<file path="src/rtl/ant_pheromone_table.sv">
// ant_pheromone_table
//   Pheromone table for ant-colony adaptive routing. There is one instance per router.
//   Each entry is a saturating pheromone count for one (destination node, neighbour port) pair.
//   Neighbour ports are 1..N_PORTS-1. Port 0 is the local port and has no entries.
//
//   Lookup : argmax over the neighbour ports of the requested row, with the arrival port
//            excluded. Ties resolve to the lowest index. The result is registered, so it
//            appears one cycle after the request.
//   Update : backward-ant reinforcement through a ready/valid handshake.
//            The parent port gains PH_DELTA and every other neighbour loses 1.
//            Both directions saturate at PH_MAX / PH_MIN.
//
//   Optional feature macro: PH_EVAPORATION_EN
//     When defined, a free-running counter starts a sweep every EVAP_PERIOD cycles.
//     The sweep decrements one row per cycle, and o_update_ready is low while it runs.
//
// Ports
//   i_clk, i_reset                       clock, asynchronous active-high reset
//   i_lookup_valid/_dest/_parent         lookup request (always accepted)
//   o_result_valid/_port/_onehot         registered lookup result
//   i_update_valid/_dest/_parent         update request
//   o_update_ready                       update handshake ready
module ant_pheromone_table #(
    parameter int NODES       = 16,
    parameter int N_PORTS     = 5,
    parameter int PH_WIDTH    = 8,
    parameter int PH_MAX      = 255,
    parameter int PH_MIN      = 0,
    parameter int PH_INIT     = 0,
    parameter int PH_DELTA    = 4,
    parameter int EVAP_PERIOD = 1024
) (
    input  logic                       i_clk,
    input  logic                       i_reset,
    input  logic                       i_lookup_valid,
    input  logic [$clog2(NODES)-1:0]   i_lookup_dest,
    input  logic [$clog2(N_PORTS)-1:0] i_lookup_parent,
    output logic                       o_result_valid,
    output logic [$clog2(N_PORTS)-1:0] o_result_port,
    output logic [N_PORTS-1:0]         o_result_onehot,
    input  logic                       i_update_valid,
    output logic                       o_update_ready,
    input  logic [$clog2(NODES)-1:0]   i_update_dest,
    input  logic [$clog2(N_PORTS)-1:0] i_update_parent
);

    localparam int DEST_W = $clog2(NODES);
    localparam int PORT_W = $clog2(N_PORTS);
    localparam int NB     = N_PORTS - 1;   // neighbour columns; column j holds port j+1

    // Saturating reinforcement. The sum is one bit wider so it cannot wrap before the clamp.
    function automatic logic [PH_WIDTH-1:0] sat_inc(input logic [PH_WIDTH-1:0] v);
        logic [PH_WIDTH:0] sum;
        sum = {1'b0, v} + (PH_WIDTH+1)'(PH_DELTA);
        if (sum > (PH_WIDTH+1)'(PH_MAX)) return PH_WIDTH'(PH_MAX);
        return sum[PH_WIDTH-1:0];
    endfunction

    // Saturating decay by one, clamped at the floor.
    function automatic logic [PH_WIDTH-1:0] sat_dec(input logic [PH_WIDTH-1:0] v);
        if (v > PH_WIDTH'(PH_MIN)) return v - 1'b1;
        return PH_WIDTH'(PH_MIN);
    endfunction

    logic [PH_WIDTH-1:0] tbl_q [NODES][NB];
    logic [PH_WIDTH-1:0] tbl_d [NODES][NB];

    logic                result_valid_q;
    logic [PORT_W-1:0]   result_port_q;
    logic [N_PORTS-1:0]  result_onehot_q;

    logic                sweep_en;
    logic [DEST_W-1:0]   sweep_row;
    logic                update_ready;

`ifdef PH_EVAPORATION_EN
    localparam int CNT_W = (EVAP_PERIOD > 1) ? $clog2(EVAP_PERIOD) : 1;

    typedef enum logic {S_IDLE, S_SWEEP} state_t;

    state_t             state_q;
    logic [CNT_W-1:0]   evap_cnt_q;
    logic [DEST_W-1:0]  row_q;
    logic               ready_q;

    // The counter never pauses, so the sweep start points stay EVAP_PERIOD apart.
    // ready_q is registered together with the state, so it is low for exactly the SWEEP cycles.
    always_ff @(posedge i_clk or posedge i_reset) begin
        if (i_reset) begin
            state_q    <= S_IDLE;
            evap_cnt_q <= '0;
            row_q      <= '0;
            ready_q    <= 1'b1;
        end else begin
            evap_cnt_q <= (evap_cnt_q == CNT_W'(EVAP_PERIOD - 1)) ? '0 : evap_cnt_q + 1'b1;
            case (state_q)
                S_IDLE: begin
                    if (evap_cnt_q == CNT_W'(EVAP_PERIOD - 1)) begin
                        state_q <= S_SWEEP;
                        row_q   <= '0;
                        ready_q <= 1'b0;
                    end
                end
                S_SWEEP: begin
                    if (row_q == DEST_W'(NODES - 1)) begin
                        state_q <= S_IDLE;
                        ready_q <= 1'b1;
                    end else begin
                        row_q <= row_q + 1'b1;
                    end
                end
                default: state_q <= S_IDLE;
            endcase
        end
    end

    assign sweep_en     = (state_q == S_SWEEP);
    assign sweep_row    = row_q;
    assign update_ready = ready_q;
`else
    assign sweep_en     = 1'b0;
    assign sweep_row    = '0;
    assign update_ready = 1'b1;
`endif

    // Requests that name port 0, a port past the last neighbour, or a row past the last
    // node still complete the handshake, but they leave the table unchanged.
    logic upd_apply;
    logic lkp_dest_ok;
    assign upd_apply = i_update_valid && update_ready
                       && (i_update_parent != '0)
                       && (int'(i_update_parent) < N_PORTS)
                       && (int'(i_update_dest) < NODES);
    assign lkp_dest_ok = (int'(i_lookup_dest) < NODES);

    // Next table state. The sweep and the update never overlap because ready is low
    // during a sweep.
    always_comb begin
        tbl_d = tbl_q;
        if (sweep_en) begin
            for (int j = 0; j < NB; j++) begin
                tbl_d[sweep_row][j] = sat_dec(tbl_q[sweep_row][j]);
            end
        end else if (upd_apply) begin
            for (int j = 0; j < NB; j++) begin
                if (PORT_W'(j + 1) == i_update_parent)
                    tbl_d[i_update_dest][j] = sat_inc(tbl_q[i_update_dest][j]);
                else
                    tbl_d[i_update_dest][j] = sat_dec(tbl_q[i_update_dest][j]);
            end
        end
    end

    // Argmax over the current (pre-write) table contents.
    // A strict '>' keeps the earliest candidate when values tie.
    logic                found;
    logic [PH_WIDTH-1:0] best_val;
    logic [PORT_W-1:0]   best_port;
    logic [PH_WIDTH-1:0] cand;
    always_comb begin
        found     = 1'b0;
        best_val  = '0;
        best_port = '0;
        cand      = '0;
        for (int j = 0; j < NB; j++) begin
            cand = lkp_dest_ok ? tbl_q[i_lookup_dest][j] : PH_WIDTH'(PH_MIN);
            if (PORT_W'(j + 1) != i_lookup_parent) begin
                if (!found || (cand > best_val)) begin
                    found     = 1'b1;
                    best_val  = cand;
                    best_port = PORT_W'(j + 1);
                end
            end
        end
    end

    always_ff @(posedge i_clk or posedge i_reset) begin
        if (i_reset) begin
            for (int r = 0; r < NODES; r++) begin
                for (int j = 0; j < NB; j++) begin
                    tbl_q[r][j] <= PH_WIDTH'(PH_INIT);
                end
            end
            result_valid_q  <= 1'b0;
            result_port_q   <= '0;
            result_onehot_q <= '0;
        end else begin
            tbl_q          <= tbl_d;
            result_valid_q <= i_lookup_valid;
            // The result outputs hold their last value between lookups.
            if (i_lookup_valid) begin
                result_port_q   <= best_port;
                result_onehot_q <= N_PORTS'(1) << best_port;
            end
        end
    end

    assign o_result_valid  = result_valid_q;
    assign o_result_port   = result_port_q;
    assign o_result_onehot = result_onehot_q;
    assign o_update_ready  = update_ready;

endmodule

</file>
<file path="config.mk">
export PLATFORM = asap7
export DESIGN_NAME = ant_pheromone_table
export DESIGN_NICKNAME = d
export VERILOG_FILES = /design/src/rtl/ant_pheromone_table.sv
export SDC_FILE = /design/constraint.sdc
export NUM_CORES = 2
export LEC_CHECK = 0
export ABC_AREA = 0
export BUFFER_PORTS_ARGS = -buffer_cell BUFx2_ASAP7_75t_R
export CELL_PAD_IN_SITES_DETAIL_PLACEMENT = 0
export CELL_PAD_IN_SITES_GLOBAL_PLACEMENT = 1
export CORE_UTILIZATION = 56
export CORNER = WC
export DETAILED_ROUTE_END_ITERATION = 10
export MAX_ROUTING_LAYER = M5
export PLACE_DENSITY = 0.88
export RECOVER_POWER = 25
export SYNTH_ARGS = -nofsm -noshare
export SYNTH_HDL_FRONTEND = slang
export SYNTH_SLANG_ARGS = --single-unit
</file>
<file path="constraint.sdc">
# times in ps, capacitances in fF
create_clock -name i_clk -period 7950 [get_ports i_clk]
set_clock_uncertainty 5 [all_clocks]
set_input_delay 397.5 -clock i_clk [delete_from_list [all_inputs] [get_ports i_clk]]
set_output_delay 397.5 -clock i_clk [all_outputs]
set_load 3 [all_outputs]
</file>
==> flow_metrics.env <==
export IMPL_outcome="finished, violations left"
export IMPL_violations="capacitance limit, slew limit"
export IMPL_die_area_mm2=0.001012
export IMPL_synthSimpleGateAreaFrac_pct=23.62
export IMPL_layout_commonest_cell="AO21x1"
export IMPL_synth_compound_area_share_pct=28.01
export IMPL_design_area_um2=523.1
export IMPL_numCtsBuffers=31
export IMPL_period_share_pct=21.95
export IMPL_layout_nets=4151
export IMPL_hold_depth=1
export IMPL_worstPathMaxFanout=71
export IMPL_start_kind="input pin"
export IMPL_synth_cell_types=49
export IMPL_worst_hold_path_endpoint="o_result_port[2]$_DFFE_PP0P_"
export IMPL_cts_setup_buffers=0
export IMPL_placed_cell_area_um2=510.6
export IMPL_synth_ff_type="DFFASRHQNx1"
export IMPL_critical_path_class="input pin to flip-flop"
export IMPL_postCtsHoldBufs=0
export IMPL_crit_top_cell="OR5x1"
export IMPL_ys_seq_elements=519
export IMPL_port_buffers=25
export IMPL_maxCapViolations=1
export IMPL_core_um2=883.7
export IMPL_hold_violations=0
export IMPL_slew_violations=423
export IMPL_finalWeightedCongestion=0.6735
export IMPL_drive_gt1_share_pct=17.51
export IMPL_synth_xor_area_share_pct=0.5858
export IMPL_fmax_mhz=573.0
export IMPL_die_w_um=31.81
export IMPL_m3_length_um=6397
export IMPL_end_kind="flip-flop"
export IMPL_yosys_area_top_type="DFFASRHQNx1"
export IMPL_grt_pass1_wl_um=19140
export IMPL_r2r_end="o_result_port[0]$_DFFE_PP0P_"
export IMPL_finalSetupViolCount=0
export IMPL_clk_pin_slew_ps=24
export IMPL_utilization_pct=59.20
export IMPL_cts_tree="done"
export IMPL_grt_max_degree=84
export IMPL_rows=110
export IMPL_final_setup_worst_slack_ps=6205
export IMPL_worst_pin_slew_ps=778.9
export IMPL_synthesis_area_um2=497.8
export IMPL_route_detailed_drc=0
export IMPL_wl_m2_um=4444
export IMPL_rr_worst_depth=19
export IMPL_synth_comb_area_leader="compound AO/OA/AOI/OAI gates"
export IMPL_gr_usage_m3_pct=31.15
export IMPL_viasPerCell=8.565
export IMPL_yosys_area_top_type_share_pct=39.52
export IMPL_drtPass1Iterations=4
export IMPL_ys_seq_area_share_pct=39.52
export IMPL_grt_use_m4_pct=3.547
export IMPL_stdcell_count=4428
export IMPL_m2_usage_pct=38.17
export IMPL_arrival_ps=1852
export IMPL_syn_area_per_cell_um2=0.1301
export IMPL_rsz0062_at_grt="no"
export IMPL_synthArstFlopShare_pct=100.0
export IMPL_synth_fa_ha_area_share_pct=0.2109
export IMPL_dp_cells=4376
export IMPL_powerDensity_mw_per_mm2=465.0
export IMPL_cts_root_buf="BUFx8"
export IMPL_syn_inst=3826
export IMPL_synth_yosys_warnings=1
export IMPL_reg2reg_slack_ps=6678
export IMPL_p_leak_uw=4.408
export IMPL_critPathSlowestCell="BUFx2"
export IMPL_crit_chain="BUFx8 > INVx4 > BUFx2 > OA211x2 > OA33x2 > AND2x2 > XOR2x2 > AND4x1 > AND3x2 > AOI211x1 > BUFx2 > AO21x1 > AO33x2 > OR5x1 > OA33x2 > OAI21x1 > AOI211x1 > OR5x1 > OR5x1 > OAI21x1 > OA222x2"
export IMPL_yosys_top_cells_area="DFFASRHQNx1 40%, AO21x1 11%, NOR2x1 9.7%, OA211x2 8.1%, NAND2x1 6.0%"
export IMPL_postCtsResizedCells=0
export IMPL_track_usage_pct=19.81
export IMPL_routedWlPerCell_um=2.944
export IMPL_routed_wl_um=13040
export IMPL_cp_required_ps=8057
export IMPL_floorplan_initialDensity_pct=56.33
export IMPL_clockBufferDepth=3
export IMPL_ir_drop_mv=0.2123
export IMPL_ant_nets=0
export IMPL_h_tree_depth=1
export IMPL_cts_sinks=519
export IMPL_die_h_um=31.81
export IMPL_most_common_layout_cells="654 x AO21x1, 551 x NOR2x1, 520 x TIEHIx1, 519 x DFFASRHQNx1, 346 x OA211x2"
export IMPL_hold_class="flip-flop to flip-flop"
export IMPL_areaGrowthSynthToFinish_pct=5.091
export IMPL_r2r_start="tbl_q[222]$_DFFE_PP0P_"
export IMPL_hpwlAfterDp_um=7831
export IMPL_grt_busiest_layer="M2"
export IMPL_relSlewSlack_pct=-143.4
export IMPL_clk_insertion_delay_late_ps=155
export IMPL_dp_slack_ps=6118
export IMPL_min_period_ps=1745
export IMPL_critPathTopFamily="compound AO/OA/AOI/OAI gates"
export IMPL_n_antenna_cell=0
export IMPL_slowest_delay_ps=127
export IMPL_path_buf_inv=4
export IMPL_hold_start="o_result_port[2]$_DFFE_PP0P_"
export IMPL_num_vias=37930
export IMPL_top_level_ports=28
export IMPL_fill_cells=4775
export IMPL_setup_tns_ps=0
export IMPL_overflow=0
export IMPL_grt_pass1_vias=31890
export IMPL_first_iter_violations=1212
export IMPL_wl_m4_um=1992
## cell families after synthesis
group	Yosys count
flops	519
fa+ha+maj	8
other cells	2
compound gates	1309
xor+xnor	18
buf+inv	641
simple gates	1329
## synthesized netlist by cell type (5+ instances only)
library cell,n
AO32x1,6
OA21x2,41
AND2x2,91
AOI22x1,11
XOR2x2,5
NAND2x2,6
MAJx2,8
INVx1,297
XNOR2x2,11
AO22x1,27
OAI22x1,116
OA33x2,19
OAI21x1,24
OA22x2,10
BUFx2,307
BUFx3,20
OR2x2,24
OA211x2,346
NAND2x1,339
BUFx12f,5
AOI21x1,27
AND3x1,56
AO21x1,654
NOR2x1,551
AO221x1,14
BUFx6f,9
OR3x1,211
DFFASRHQNx1,519
AND4x1,39
## area by class of cell
type                            instances  area (um^2)  area share, %
Timing Repair Buffer                   97        8.529          1.630
Tie cell                              521        22.79          4.356
Sequential cell                       519        196.7          37.61
Clock inverter                          3       0.4957        0.09476
Multi-Input combinational cell       2664        261.0          49.89
Clock buffer                           49        12.32          2.355
Tap cell                              276        8.048          1.539
Inverter                              299        13.22          2.528
## sequential cells by signal, indices dropped and copies added, names as in the netlist
| name | cells |
|---|---|
| o_result_port | 3 |
| o_result_valid | 1 |
| o_result_onehot | 3 |
| tbl_q | 512 |
## through the flow
step	total power [uW]	hold slack, ps
3_5_place_dp	195.0	91.12
4_1_cts	241.7	90.93
5_1_grt	250.0	93.60
6_report	243.3	97.13
3_3_place_gp	194.4	91.88
2_1_floorplan	187.8	73.40
## layer usage
layer,up-vias,part of all wire [%]
M5,0,1.6
M1,13260,-
M7,-,0
M2,21360,34
M3,3142,49
M4,169,15
M6,0,0
## worst max path at each step
stage                                start                        endpoint  slack [ps]  cells past startpoint
after floorplan                    i_reset  o_result_onehot[1]$_DFFE_PP0P_        4996                      1
after global placement    i_lookup_dest[0]    o_result_port[0]$_DFFE_PP0P_        6135                     21
after detailed placement  i_lookup_dest[0]    o_result_port[0]$_DFFE_PP0P_        6118                     21
after CTS                 i_lookup_dest[0]    o_result_port[0]$_DFFE_PP0P_        6270                     21
after global routing      i_lookup_dest[0]    o_result_port[0]$_DFFE_PP0P_        6211                     21
final                     i_lookup_dest[0]    o_result_port[0]$_DFFE_PP0P_        6205                     21
## power by group
| part | leakage, uW | total [uW] | switching (uW) | internal [uW] |
|---|---|---|---|---|
| sequential | 1.35 | 105 | 20.3 | 83.3 |
| clock | 0.266 | 47.3 | 21.5 | 25.5 |
| combinational | 2.79 | 91.0 | 41.4 | 46.8 |
| total | 4.41 | 243 | 83.2 | 156 |
Note: power is estimated with default switching activity, not from simulation.
